$ cat src/rtl/vram_wr_arb_if.sv
// VRAM port-B write arbiter bundle: requester side, frame sync and port B.
// master drives requests and vga_end; slave is the arbiter.
interface vram_wr_arb_if;
  logic        vga_end;
  logic        req0;
  logic        req1;
  logic [18:0] adr0;
  logic [18:0] adr1;
  logic [8:0]  dat0;
  logic [8:0]  dat1;
  logic        ack0;
  logic        ack1;
  logic [18:0] addrb;
  logic [8:0]  dinb;
  logic        web;
  logic        win_open;

  modport master (
    output vga_end, req0, req1,
    output adr0, adr1, dat0, dat1,
    input  ack0, ack1, addrb, dinb,
    input  web, win_open
  );

  modport slave (
    input  vga_end, req0, req1,
    input  adr0, adr1, dat0, dat1,
    output ack0, ack1, addrb, dinb,
    output web, win_open
  );
endinterface

$ cat src/rtl/vram_wr_arb.sv
// Two-requester round-robin VRAM write arbiter.
// Writes are only granted inside the blanking window opened by vga_end.
module vram_wr_arb #(
  parameter logic [15:0] WIN_LEN   = 16'd35200,
  parameter logic [7:0]  MAX_BURST = 8'd64
) (
  input logic         clk_25mhz,
  input logic         RST_N,
  vram_wr_arb_if.slave bus
);

  typedef enum logic [1:0] {
    IDLE,
    GNT0,
    GNT1
  } state_t;

  state_t      state;
  logic        rr;
  logic [15:0] win_cnt;
  logic [6:0]  burst;
  logic        open;
  logic        issue0;
  logic        issue1;
  logic        cap;
  logic        pick0;

  assign open = (win_cnt != 16'd0);
  assign bus.win_open = open;

  // ack high blocks a second write so the requester can advance
  assign issue0 = (state == GNT0) && bus.req0
                && !bus.ack0 && open;
  assign issue1 = (state == GNT1) && bus.req1
                && !bus.ack1 && open;

  assign cap = (({1'b0, burst} + 8'd1) == MAX_BURST);
  assign pick0 = bus.req0 && (!bus.req1 || !rr);

  always_ff @(posedge clk_25mhz or negedge RST_N) begin
    if (!RST_N) begin
      win_cnt <= 16'd0;
    end else if (bus.vga_end) begin
      win_cnt <= WIN_LEN;
    end else if (open) begin
      win_cnt <= win_cnt - 16'd1;
    end
  end

  always_ff @(posedge clk_25mhz or negedge RST_N) begin
    if (!RST_N) begin
      state     <= IDLE;
      rr        <= 1'b0;
      burst     <= 7'd0;
      bus.web   <= 1'b0;
      bus.ack0  <= 1'b0;
      bus.ack1  <= 1'b0;
      bus.addrb <= 19'd0;
      bus.dinb  <= 9'd0;
    end else begin
      bus.web  <= issue0 | issue1;
      bus.ack0 <= issue0;
      bus.ack1 <= issue1;
      if (issue0) begin
        bus.addrb <= bus.adr0;
        bus.dinb  <= bus.dat0;
      end else if (issue1) begin
        bus.addrb <= bus.adr1;
        bus.dinb  <= bus.dat1;
      end
      if (issue0 | issue1) begin
        burst <= burst + 7'd1;
      end
      unique case (state)
        IDLE: begin
          unique case (1'b1)
            open && pick0: begin
              state <= GNT0;
              burst <= 7'd0;
            end
            open && !pick0 && bus.req1: begin
              state <= GNT1;
              burst <= 7'd0;
            end
            default: state <= IDLE;
          endcase
        end
        GNT0: begin
          if (!bus.req0 || !open || (issue0 && cap)) begin
            state <= IDLE;
            rr    <= 1'b1;
          end
        end
        GNT1: begin
          if (!bus.req1 || !open || (issue1 && cap)) begin
            state <= IDLE;
            rr    <= 1'b0;
          end
        end
        default: state <= IDLE;
      endcase
    end
  end

endmodule

$ cat src/flat_wrapper.sv
// flat-port wrapper written by rule: the top's interface ports become plain ports
module vram_wr_arb_flat 
#(
  parameter logic [15:0] WIN_LEN   = 16'd35200,
  parameter logic [7:0]  MAX_BURST = 8'd64
)
  (clk_25mhz, RST_N, bus_vga_end, bus_req0, bus_req1, bus_adr0, bus_adr1, bus_dat0, bus_dat1, bus_ack0, bus_ack1, bus_addrb, bus_dinb, bus_web, bus_win_open);
  vram_wr_arb_if bus_i ();
  input logic clk_25mhz;
  input logic RST_N;
  input wire logic [$bits(bus_i.vga_end)-1:0] bus_vga_end;
  input wire logic [$bits(bus_i.req0)-1:0] bus_req0;
  input wire logic [$bits(bus_i.req1)-1:0] bus_req1;
  input wire logic [$bits(bus_i.adr0)-1:0] bus_adr0;
  input wire logic [$bits(bus_i.adr1)-1:0] bus_adr1;
  input wire logic [$bits(bus_i.dat0)-1:0] bus_dat0;
  input wire logic [$bits(bus_i.dat1)-1:0] bus_dat1;
  output wire logic [$bits(bus_i.ack0)-1:0] bus_ack0;
  output wire logic [$bits(bus_i.ack1)-1:0] bus_ack1;
  output wire logic [$bits(bus_i.addrb)-1:0] bus_addrb;
  output wire logic [$bits(bus_i.dinb)-1:0] bus_dinb;
  output wire logic [$bits(bus_i.web)-1:0] bus_web;
  output wire logic [$bits(bus_i.win_open)-1:0] bus_win_open;
  assign bus_i.vga_end = bus_vga_end;
  assign bus_i.req0 = bus_req0;
  assign bus_i.req1 = bus_req1;
  assign bus_i.adr0 = bus_adr0;
  assign bus_i.adr1 = bus_adr1;
  assign bus_i.dat0 = bus_dat0;
  assign bus_i.dat1 = bus_dat1;
  assign bus_ack0 = bus_i.ack0;
  assign bus_ack1 = bus_i.ack1;
  assign bus_addrb = bus_i.addrb;
  assign bus_dinb = bus_i.dinb;
  assign bus_web = bus_i.web;
  assign bus_win_open = bus_i.win_open;
  vram_wr_arb #(.WIN_LEN(WIN_LEN), .MAX_BURST(MAX_BURST)) u_core (.clk_25mhz(clk_25mhz), .RST_N(RST_N), .bus(bus_i));
endmodule
$ cat config.mk
export PLATFORM = asap7
export DESIGN_NAME = vram_wr_arb_flat
export DESIGN_NICKNAME = d
export VERILOG_FILES = /design/src/rtl/vram_wr_arb_if.sv /design/src/rtl/vram_wr_arb.sv /design/src/flat_wrapper.sv
export SDC_FILE = /design/constraint.sdc
export NUM_CORES = 1
export LEC_CHECK = 0
export BUFFER_PORTS_ARGS = -buffer_cell BUFx4_ASAP7_75t_R
export CORE_UTILIZATION = 30
export CORNER = BC
export DETAILED_ROUTE_END_ITERATION = 8
export PLACE_DENSITY = 0.62
export SYNTH_ARGS = -nofsm -noshare
export SYNTH_HDL_FRONTEND = slang
export SYNTH_SLANG_ARGS = --single-unit
$ cat constraint.sdc
# times in ps, capacitances in fF
create_clock -name clk_25mhz -period 210 [get_ports clk_25mhz]
set_input_delay 42 -clock clk_25mhz [delete_from_list [all_inputs] [get_ports clk_25mhz]]
set_output_delay 42 -clock clk_25mhz [all_outputs]
set_load 1 [all_outputs]
== After elaboration in Yosys (flattened, before gate mapping) ==
Index checks and enable logic that the tools add are counted.

* Equal/unequal tests: 5
* Reduce and logical (&&, ||, !) cells: 32
* Mux-type cells: 16
* $add $sub $neg: 3
* Bitwise operators: 1

{| class="wikitable"
|+ Operators with widths
! operator !! number
|-
| $mux W19 || 2
|-
| $mux W16 || 2
|-
| $mux W7 || 3
|-
| $mux W9 || 2
|-
| $reduce_bool A16 Y1 || 1
|-
| $sub A16 B1 Y16 const B || 1
|-
| $logic_and A1 B1 Y1 || 12
|-
| $add A7 B1 Y8 const B || 1
|-
| $eq A8 B7 Y1 const B || 1
|-
| $add A7 B1 Y7 const B || 1
|-
| $logic_not A1 Y1 || 7
|-
| $pmux W2 S3 || 1
|-
| $reduce_bool A2 Y1 || 3
|-
| $logic_or A1 B1 Y1 || 5
|-
| $mux W2 || 2
|-
| $ne A2 B2 Y1 const B || 2
|-
| $pmux W2 S2 || 1
|-
| $reduce_and A3 Y1 || 1
|-
| $eq A2 B1 Y1 const B || 1
|-
| $eq A2 B2 Y1 const B || 1
|-
| $logic_not A2 Y1 || 1
|-
| $mux W1 || 2
|-
| $pmux W1 S2 || 1
|-
| $reduce_and A2 Y1 || 1
|-
| other kinds (2) || 2
|}

* Input bits: 61
* Flip-flop bits (word level): 57
* Output and inout port bits: 32
* Logic and storage cells: 66

== Logic depth before layout (Yosys ltp) ==
Gate-level depths: netlist (run 1).

* Word-level depth: 9
* Gate-level depth with buffers: 8
* Gate-level depth less buffers: 6

== Worst setup path after synthesis (run 1) ==
OpenSTA, ideal clock, no wires.

* Kind: register to register
* From: register u_core.win_cnt[8]
* To: register u_core.bus.addrb[0] (netlist name)
* Cell stages (with the launch flop): 8
* Buffers on the path: 2
* Clock period less this slack: 210.3 ps
* Arrival: 195.6 ps
* Data required time: 195.4 ps
* Library setup time: 14.6 ps
* Setup slack: -0.3 ps
* Path through: DFFASRHQNx1 > AND4x2 > AND4x1 > OR2x2 > BUFx6f > BUFx6f > AO221x1 > OA21x2

* Cells in the longest elaborated chain, start to end: 3
* Elaborated cells between the ends (all ways): 5
* Classes of those cells: 1 x mux; 4 x reduce/logical

{| class="wikitable"
|+ RTL lines
! element !! line !! source
|-
| start: declaration || vram_wr_arb.sv:20 || <nowiki>logic [15:0] win_cnt;</nowiki>
|-
| start signal: assignment || vram_wr_arb.sv:46 || <nowiki>win_cnt <= win_cnt - 16'd1;</nowiki>
|-
| $reduce_bool A16 Y1 * || vram_wr_arb.sv:28 || <nowiki>assign open = (win_cnt != 16'd0);</nowiki>
|-
| $logic_and A1 B1 Y1 (on tied branches) || vram_wr_arb.sv:33, vram_wr_arb.sv:35 ||
|-
| $mux W19 or $reduce_bool A2 Y1 (tied branches) || - ||
|}

Mark *: on every way between the ends. The rest lies on a longest branch, timed or not.
A chain may end at the register's enable or synchronous reset.

== Final worst setup path (run 1) ==
* From: register u_core.win_cnt[2]
* To: output port bus_win_open

* Cells in the longest elaborated chain, start to end: 1

{| class="wikitable"
|+ RTL lines
! element !! line !! source
|-
| $reduce_bool A16 Y1 || vram_wr_arb.sv:28 ||
|-
| end: declaration || flat_wrapper.sv:23 || <nowiki>output wire logic [$bits(bus_i.win_open)-1:0] bus_win_open;</nowiki>
|}

Every way passes these cells.

==> run_results.csv, run 1 <==
group,metric,value,unit
pwr,pwr-share-clk,17.9,%
placement,gpl.final_weighted_congestion,0.571,
final_layout,design_area,64.7,µm²
sta,worst_margin_slew,150,ps
route,num_vias,3764,
setup_path,worst-path-max-fanout,5,
pwr,ir_worst_vdd,6.06,mV
setup_path,startpoint_type,"flop",
route,drt_first_iter_violations,127,
sta,worst_slew_margin_rel,53.0,%
setup_path,setup.worst_path.end_class,"output pin",
synthesis,yosys.area.top_type_share,47.4,%
run_status,failed_checks,"setup timing",
setup_path,max_stage_delay,44,ps
synthesis,post_synth_num_cell_types,27,
route,antenna_violating_nets_post_route,0,
placement,detailedPlacementHpwl,803,µm
synthesis,syn_area_per_cell,0.146,µm²
final_layout,final.fill_count,736,
clock_tree,cts.clk_slew.worst_paths,14,ps
flow_run,max_cap_viol_count,0,
clock_tree,clk-insertion-delay-late,46,ps
pwr,power_frac_seq,31.2,%
sta,timing.final.setup_violations,40,
sta,post-route-min-period,226,ps
final_layout,number_of_inserted_diodes,0,
floorplanning,placement_rows,45,
synthesis,synth.top_cells.by_count,"DFFASRHQNx1, INVx1, AND3x1",
final_layout,syn2layout_area_growth,42.0,%
min_path,holdCritPathClass,"in2async",
pwr,combPwrFrac,50.9,%
floorplanning,initial_util,30.6,%
route,wirelength_m2,441,µm
synthesis,synth_area_leader_cell,"DFFASRHQNx1",
sta,final_min_period_over_clock_period,108,%
pwr,powerDensity,31100,nW/µm²
synthesis,synth_seq_cells,57,
grt,grt_remaining_overflow,0,
setup_path,critical-path-slowest-cell,"DFFASRHQNx1",
run_status,status,"finished, violations left",
grt,global_route_usage_over_all_layers,6.81,%
final_layout,finalCoreUtilization,43.4,%
route,m4_length,117,µm
clock_tree,cts-root-buf,"BUFx4",
pwr,p_int,1.36,mW
placement,port_buffers,92,
synthesis,synthMostInstantiatedCell,"DFFASRHQNx1",
setup_path,critical_path.cell_chain,"AND4x2 > AND4x2 > BUFx6f > INVx4 > BUFx6f",
floorplanning,die_w,14.3,µm
sta,finalMaxSlewViolations,0,
sta,finalClockSkew,2.92,ps
setup_path,path_buf_inv,3,
sta,post-route-worst-setup-slack,-16.4,ps
final_layout,fraction_of_final_layout_cells_with_drive_strength_greater_than_1,43.6,%
route,drt-pass1-iter-count,4,
setup_path,cp_data_arrival_time,184,ps
clock_tree,cts_made_buffers,9,
floorplanning,floorplan.die_area,205,µm²
synthesis,synth-seq-area-share,47.4,%
clock_tree,cts_max_path_buffers,2,
route,post_drt_via_cell_ratio,6.43,
route,totalWireLength,1130,µm
synthesis,dominantRegCellSynth,"DFFASRHQNx1",
clock_tree,cts_hold_buffers,0,
pwr,p_leak,36.5,nW
pwr,power_switching,652,µW
synthesis,asyncSetResetFlopFracSynth,100,%
floorplanning,fp.coreArea,149,µm²
clock_tree,cts_num_sinks,57,
setup_path,critPathTopFamily,"simple AND/OR/NAND/NOR gates",
grt,maximum_number_of_pins_on_one_net_before_global_route_repair,58,
grt,vias_in_the_first_global_route,3516,
final_layout,finish.net_count,551,
grt,grt_pass1_wl,1800,µm
sta,finalHoldWorstSlack,5.12,ps
synthesis,netlist_area,45.6,µm²
sta,grt_setup_unrepaired,"yes",
route,avg_wl_per_cell,1.94,µm
setup_path,required,168,ps
pwr,switching_share_of_power,32.4,%
synthesis,postSynthCellCount,312,
floorplanning,ioPinCount,93,
placement,place_area,60.8,µm²
setup_path,path_class,"reg2out",
setup_path,regToRegSetupSlack,-15,ps
floorplanning,dieHeight,14.3,µm
clock_tree,htreeDepth,3,
synthesis,top_cells_by_area_in_the_synthesized_netlist,"DFFASRHQNx1, AO221x1, OA21x2, AND3x1, INVx1",
route,drcViolationCount,0,
sta,hold_violations,0,
synthesis,yosys_warnings,1,
route,detailroute.wirelength.m3,540,µm
clock_tree,cts_tree,"done",
sta,fmax,4.42,GHz
[worst paths after layout]
path / startpoint / to / depth (start not counted)
min in group clk_25mhz: bus_vga_end / u_core.win_cnt[2] / 2
worst max register to register: u_core.win_cnt[2] / u_core.bus.addrb[2] / 8
worst min-delay path: RST_N / u_core.win_cnt[3] / 1
worst min register to register: u_core.burst[2] / u_core.burst[2] / 1
max in group asynchronous: RST_N / u_core.bus.web / 1
worst max-delay path: u_core.win_cnt[2] / bus_win_open / 5
[cells in the final DEF (no fill, tap or decap), types with 3 or more instances in the layout]
cell type / netlist / final
OAI21x1: 8 / 8
INVx4: 0 / 4
NAND2x1: 9 / 8
OR2x2: 5 / 4
BUFx6f: 3 / 12
BUFx4: 0 / 100
DFFASRHQNx1: 57 / 57
AOI21x1: 7 / 7
INVx1: 43 / 42
AND2x2: 10 / 10
XOR2x2: 4 / 4
AO21x1: 3 / 3
AND3x1: 34 / 34
AND4x1: 8 / 6
OA21x2: 33 / 33
AND4x2: 1 / 3
OR3x1: 13 / 13
TIEHIx1: 1 / 57
AO221x1: 28 / 28
BUFx3: 7 / 30
NOR2x1: 9 / 9
XNOR2x2: 5 / 5
OR4x1: 4 / 4
[power by group through the flow]
stage                     sequential (mW)  combinational (mW)  clock [mW]
after floorplan                     0.630               0.645           0
after global placement              0.637               0.950           0
after detailed placement            0.638               0.956           0
after CTS                           0.628                1.00       0.365
after global routing                0.635                1.06       0.380
final                               0.628                1.02       0.361
[state kept, by name, summed over array words and instances, names as in the netlist]
name,flops
u_core.bus.dinb,9
u_core.burst,7
u_core.bus.web,1
u_core.bus.ack1,1
u_core.win_cnt,16
u_core.bus.ack0,1
u_core.bus.addrb,19
u_core.rr,1
u_core.state,2
[metrics by stage]
step / setup slack, ps / cells / TNS, ps / total power, mW
after global routing: -23.4 / 585 / -719 / 2.08
after CTS: -17.2 / 579 / -146 / 2.00
after global placement: 0.671 / 554 / 0 / 1.59
after floorplan: 1.15 / 368 / 0 / 1.28
after detailed placement: -1.96 / 554 / -16.3 / 1.59
final: -16.4 / 585 / -499 / 2.01
[layout make-up]
class | count | area, µm² | area share [%]
timing repair buffer | 134 | 13.9 | 21.5
tie | 57 | 2.49 | 3.85
tap | 90 | 2.62 | 4.06
clock buffer | 13 | 1.63 | 2.52
clock inverter | 3 | 0.248 | 0.383
inverter | 44 | 2.01 | 3.11
sequential | 57 | 21.6 | 33.4
multi-input combinational | 187 | 20.1 | 31.1
[repair_timing]
item	in CTS	in global routing
setup buffers	6	6
endpoints found under the hold margin	0	0
gates cloned	3	0
setup endpoints to repair	23	39
gates resized for setup	17	4
pin swaps	3	12
[kinds of logic (layout without fill, tap and decap cells)]
family	Yosys count	in the layout	synth area share [%]
compound gates	82	82	21.5
flops	57	57	47.4
buf+inv	67	194	8.64
xor+xnor	9	9	3.17
simple gates	96	96	19.2
other cells	1	57	0.0960
[layer usage]
metal	GRT usage, %	up-vias	part of all wire [%]
M7	0	-	0
M6	0	0	0
M5	1.79	0	2.8
M4	2.64	47	10
M3	13.1	271	48
M2	15.8	2056	39
M1	-	1390	-
Note: power is estimated with default switching activity, not from simulation.
==> run 2, diff against run 1 <==
--- a/config.mk
+++ b/config.mk
@@ -6,10 +6,12 @@
 export NUM_CORES = 1
 export LEC_CHECK = 0
 export BUFFER_PORTS_ARGS = -buffer_cell BUFx4_ASAP7_75t_R
-export CORE_UTILIZATION = 30
+export CELL_PAD_IN_SITES_DETAIL_PLACEMENT = 1
+export CELL_PAD_IN_SITES_GLOBAL_PLACEMENT = 1
+export CORE_UTILIZATION = 38
 export CORNER = BC
 export DETAILED_ROUTE_END_ITERATION = 8
-export PLACE_DENSITY = 0.62
+export PLACE_DENSITY = 0.86
 export SYNTH_ARGS = -nofsm -noshare
 export SYNTH_HDL_FRONTEND = slang
 export SYNTH_SLANG_ARGS = --single-unit
==> run_results.csv, run 2 (synthesis results as in run 1) <==
group,metric,value,unit
setup_path,required,168,ps
final_layout,number_of_inserted_diodes,0,
floorplanning,dieHeight,12.9,µm
final_layout,largest_register_ffs,19,
run_status,status,"finished, violations left",
setup_path,destination_of_the_worst_register_to_register_timing_path,"u_core.bus.addrb[4]",
sta,post-route-worst-setup-slack,-11.2,ps
floorplanning,initial_util,38.7,%
final_layout,mostFrequentLayoutCell,"BUFx4",
floorplanning,die_w,12.9,µm
setup_path,path_class,"reg2out",
sta,worst_margin_slew,126,ps
sta,worst_slew_margin_rel,60.7,%
placement,gpl.final_weighted_congestion,0.562,
placement,port_buffers,92,
route,drt-pass1-iter-count,4,
route,num_vias,3840,
setup_path,worst-path-max-fanout,3,
sta,hold_violations,0,
floorplanning,fp.coreArea,118,µm²
final_layout,instances_no_fill,582,
floorplanning,ioPinCount,93,
setup_path,rr_startpoint,"u_core.win_cnt[14]",
final_layout,finish.net_count,560,
grt,maximum_number_of_pins_on_one_net_before_global_route_repair,58,
clock_tree,cts_tree,"done",
final_layout,fraction_of_final_layout_cells_with_drive_strength_greater_than_1,44.4,%
setup_path,startpoint_type,"flop",
setup_path,timing.reg2reg.worst_path_depth,8,
setup_path,cp_data_arrival_time,179,ps
route,drcViolationCount,0,
run_status,failed_checks,"setup timing",
min_path,holdCritPathClass,"in2async",
clock_tree,cts_max_path_buffers,2,
clock_tree,clk-insertion-delay-late,45,ps
final_layout,design_area,65.3,µm²
sta,finalHoldWorstSlack,8.29,ps
floorplanning,floorplan.die_area,168,µm²
final_layout,syn2layout_area_growth,43.3,%
setup_path,critical-path-slowest-cell,"DFFASRHQNx1",
placement,place_area,60.7,µm²
sta,post-route-min-period,221,ps
setup_path,regToRegSetupSlack,-10,ps
flow_run,max_cap_viol_count,0,
setup_path,max_stage_delay,44,ps
sta,grt_setup_unrepaired,"yes",
placement,detailedPlacementHpwl,865,µm
grt,global_route_usage_over_all_layers,8.49,%
route,post_drt_via_cell_ratio,6.60,
grt,grt_pass1_wl,1800,µm
final_layout,largest_register,"u_core.bus.addrb",
final_layout,final.fill_count,841,
clock_tree,cts_made_buffers,9,
clock_tree,cts.clk_slew.worst_paths,16,ps
sta,finalClockSkew,2.81,ps
floorplanning,placement_rows,40,
route,drt_first_iter_violations,103,
clock_tree,cts-root-buf,"BUFx4",
clock_tree,htreeDepth,3,
setup_path,setup.worst_path.end_class,"output pin",
pwr,powerDensity,31400,nW/µm²
pwr,ir_worst_vdd,13.6,mV
grt,grt_remaining_overflow,0,
sta,fmax,4.52,GHz
route,totalWireLength,1250,µm
route,antenna_violating_nets_post_route,0,
grt,vias_in_the_first_global_route,3650,
pwr,p_leak,37.8,nW
clock_tree,cts_num_sinks,57,
route,avg_wl_per_cell,2.15,µm
final_layout,largest_registers_in_the_final_layout,"u_core.bus.addrb (19), u_core.win_cnt (16), u_core.bus.dinb (9)",
placement,placed_cells_incl_taps,547,
setup_path,cpMostUsedCell,"BUFx6f",
sta,final_min_period_over_clock_period,105,%
final_layout,most-common-layout-cells,"BUFx4, DFFASRHQNx1, TIEHIx1",
setup_path,critical_path.cell_chain,"AND4x1 > AND4x2 > BUFx6f > INVx4 > BUFx6f",
sta,timing.final.setup_violations,25,
sta,finalMaxSlewViolations,0,
[run 2: area by class of cell]
type                       instances  area, µm²  area share [%]
clock buffer                      12       1.50            2.30
timing repair buffer             143       15.0            23.0
multi-input combinational        187       20.1            30.9
sequential                        57       21.6            33.1
clock inverter                     2      0.146           0.223
tap                               80       2.33            3.57
inverter                          44       2.04            3.13
tie                               57       2.49            3.82
[run 2: worst max-delay path, delay by kind of cell, from the launching register on]
family | cells | cell delay, ps
AND/OR/NAND/NOR | 2 | 59
flip-flops | 1 | 44
buffers and inverters | 3 | 30
[run 2: metrics by stage]
step	setup WS [ps]	TNS (ps)	power [mW]	utilization (%)
floorplan	1.15	0	1.28	-
global placement	7.95	0	1.58	51.5
detailed placement	4.32	0	1.60	51.5
CTS	-12.9	-65.7	1.93	53.3
global route	-18.0	-296	2.12	55.4
finish	-11.2	-161	2.05	55.4
[run 2: per-layer routing]
metal	up-vias	GRT usage (%)	wire length, µm
M1	1406	-	-
M2	2121	19.3	463
M3	259	17.0	628
M4	54	2.68	115
M5	0	2.72	41
M6	0	0	0
M7	-	0	0
[run 2: how the worst max path moves through the flow]
stage	start	end	slack, ps	cells past startpoint
floorplan	u_core.win_cnt[8]	u_core.bus.addrb[0]	1	7
global placement	u_core.win_cnt[14]	u_core.bus.addrb[5]	8	6
detailed placement	u_core.win_cnt[12]	u_core.bus.addrb[4]	4	6
CTS	u_core.win_cnt[15]	bus_win_open	-13	5
global route	u_core.win_cnt[14]	bus_win_open	-18	5
finish	u_core.win_cnt[14]	bus_win_open	-11	5
[run 2: repair_timing]
| item | CTS | global route |
|---|---|---|
| hold buffers | 0 | 0 |
| setup buffers | 4 | 10 |
| gates cloned | 0 | 7 |
| endpoints found under the hold margin | 0 | 0 |
| pin swaps | 2 | 5 |
| resized for setup | 7 | 29 |
| endpoints found under the setup margin | 1 | 34 |
[run 2: power by group]
part / switching [mW] / leakage (nW) / internal, mW
combinational: 0.454 / 29.9 / 0.637
clock: 0.150 / 1.32 / 0.181
sequential: 0.0636 / 6.58 / 0.566
==> run 3, diff against run 2 <==
--- a/config.mk
+++ b/config.mk
@@ -6,12 +6,11 @@
 export NUM_CORES = 1
 export LEC_CHECK = 0
 export BUFFER_PORTS_ARGS = -buffer_cell BUFx4_ASAP7_75t_R
-export CELL_PAD_IN_SITES_DETAIL_PLACEMENT = 1
-export CELL_PAD_IN_SITES_GLOBAL_PLACEMENT = 1
-export CORE_UTILIZATION = 38
+export CORE_UTILIZATION = 45
 export CORNER = BC
+export CTS_BUF_LIST = BUFx8_ASAP7_75t_R
 export DETAILED_ROUTE_END_ITERATION = 8
-export PLACE_DENSITY = 0.86
+export PLACE_DENSITY = 0.82
 export SYNTH_ARGS = -nofsm -noshare
 export SYNTH_HDL_FRONTEND = slang
 export SYNTH_SLANG_ARGS = --single-unit
==> run_results.csv, run 3 (synthesis results as in run 1) <==
group,metric,value,unit
final_layout,number_of_inserted_diodes,0,
clock_tree,cts_tree,"done",
pwr,power_frac_seq,31.0,%
final_layout,mostFrequentLayoutCell,"BUFx4",
clock_tree,cts_num_sinks,57,
placement,place_area,60.3,µm²
clock_tree,cts_made_buffers,9,
sta,finalMaxSlewViolations,0,
final_layout,most-common-layout-cells,"BUFx4, DFFASRHQNx1, TIEHIx1",
setup_path,cp_data_arrival_time,173,ps
clock_tree,clk-insertion-delay-late,39,ps
setup_path,setup.worst_path.start,"u_core.win_cnt[9]",
final_layout,finish.net_count,553,
placement,detailedPlacementHpwl,783,µm
placement,port_buffers,92,
route,antenna_violating_nets_post_route,0,
pwr,ir_worst_vdd,10.6,mV
setup_path,required,168,ps
pwr,combPwrFrac,50.5,%
final_layout,design_area,64.4,µm²
setup_path,startpoint_type,"flop",
grt,grt_remaining_overflow,0,
final_layout,fraction_of_final_layout_cells_with_drive_strength_greater_than_1,43.3,%
final_layout,final.fill_count,474,
route,drt_first_iter_violations,133,
floorplanning,floorplan.die_area,145,µm²
sta,totalNegativeSetupSlack,-21.8,ps
sta,final_min_period_over_clock_period,102,%
pwr,p_leak,36.5,nW
setup_path,path_class,"reg2out",
clock_tree,cts-root-buf,"BUFx8",
setup_path,destination_of_the_worst_register_to_register_timing_path,"u_core.burst[4]",
route,drt-pass1-iter-count,4,
sta,hold_violations,0,
setup_path,worst-path-max-fanout,2,
sta,worst_slew_margin_rel,59.2,%
route,num_vias,3874,
grt,vias_in_the_first_global_route,3487,
floorplanning,die_w,12.1,µm
sta,fmax,4.66,GHz
final_layout,largest_registers_in_the_final_layout,"u_core.bus.addrb (19), u_core.win_cnt (16), u_core.bus.dinb (9)",
pwr,power_switching,657,µW
pwr,pwr-share-clk,18.5,%
route,avg_wl_per_cell,1.94,µm
grt,global_route_usage_over_all_layers,9.09,%
min_path,holdCritPathClass,"in2async",
clock_tree,cts.clk_slew.worst_paths,11,ps
floorplanning,dieHeight,12.1,µm
sta,worst_margin_slew,131,ps
floorplanning,ioPinCount,93,
sta,finalHoldWorstSlack,12.0,ps
route,post_drt_via_cell_ratio,6.81,
sta,grt_setup_unrepaired,"yes",
sta,post-route-worst-setup-slack,-4.54,ps
setup_path,rr_startpoint,"u_core.win_cnt[9]",
placement,gpl.final_weighted_congestion,0.537,
pwr,switching_share_of_power,32.3,%
grt,grt_pass1_wl,1720,µm
clock_tree,htreeDepth,3,
sta,post-route-min-period,215,ps
pwr,powerDensity,31600,nW/µm²
grt,maximum_number_of_pins_on_one_net_before_global_route_repair,58,
floorplanning,initial_util,46.9,%
clock_tree,cts_max_path_buffers,2,
setup_path,setup.worst_path.end_class,"output pin",
route,drcViolationCount,0,
floorplanning,placement_rows,36,
final_layout,largest_register_ffs,19,
run_status,status,"finished, violations left",
sta,timing.final.setup_violations,16,
run_status,failed_checks,"setup timing",
final_layout,largest_register,"u_core.bus.addrb",
setup_path,timing.reg2reg.worst_path_depth,7,
route,totalWireLength,1110,µm
pwr,p_int,1.37,mW
setup_path,regToRegSetupSlack,-2,ps
floorplanning,fp.coreArea,97.1,µm²
clock_tree,cts_hold_buffers,0,
flow_run,max_cap_viol_count,0,
final_layout,syn2layout_area_growth,41.3,%
sta,finalClockSkew,1.92,ps
==> run 3: changes by cell type in the layout (fill, tap and decap cells not counted), moves of 2 or more <==
| cell | before | now |
|---|---|---|
| BUFx4 | 100 | 91 |
| BUFx6f | 16 | 8 |
| BUFx8 | 2 | 9 |
| INVx2 | 0 | 4 |
| BUFx3 | 30 | 32 |
==> run 3: cell type report <==
cell class              instances  area (µm²)  share of cell area (%)
well taps                      72        2.10                    3.26
inverters                      44        1.98                    3.08
flip-flops and latches         57        21.6                    33.6
tie cells                      57        2.49                    3.87
clock inverters                 7       0.452                   0.702
multi-input cells             187        20.1                    31.2
clock buffers                   9        1.57                    2.45
repair buffers                136        14.1                    21.9
==> run 3: worst max-delay path, stage by stage, from the launching register on <==
cell	delay, ps
DFFASRHQNx1	44
AND4x2	29
AND4x2	29
BUFx6f	14
INVx4	5
BUFx6f	11
==> run 3: routing by layer <==
layer | routed length (µm) | track usage [%]
M2 | 411 | 22.8
M6 | 0 | 0
M4 | 138 | 2.88
M5 | 39 | 2.92
M7 | 0 | 0
M3 | 516 | 16.3
==> run 3: worst max-delay path by stage <==
stage	endpoint	cells past startpoint	slack [ps]
3_3_place_gp	u_core.burst[4]	6	12
4_1_cts	bus_win_open	5	-4
3_5_place_dp	u_core.burst[4]	6	8
2_1_floorplan	u_core.bus.addrb[0]	7	1
5_1_grt	bus_win_open	5	-8
6_report	bus_win_open	5	-5
==> run 3: repair_timing <==
action / in CTS / in global routing
setup endpoints to repair: 1 / 31
pin swaps: 3 / 3
gates resized for setup: 7 / 13
gates cloned: 0 / 4
setup buffers: 6 / 5
==> run 3: power by group through the flow <==
| stage | Combinational [mW] | Clock (mW) | Sequential, mW |
|---|---|---|---|
| global route | 1.07 | 0.391 | 0.637 |
| CTS | 0.955 | 0.377 | 0.633 |
| global placement | 0.938 | 0 | 0.636 |
| finish | 1.03 | 0.376 | 0.630 |
| floorplan | 0.645 | 0 | 0.630 |
| detailed placement | 0.949 | 0 | 0.639 |
==> run 3: through the flow <==
stage / std cells / setup slack, ps / util, % / power [mW]
after floorplan: 368 / 1.15 / - / 1.28
after global placement: 538 / 12.0 / 62.1 / 1.57
after detailed placement: 538 / 8.42 / 62.1 / 1.59
after CTS: 560 / -3.65 / 64.9 / 1.96
after global routing: 569 / -8.44 / 66.3 / 2.09
final: 569 / -4.54 / 66.3 / 2.03
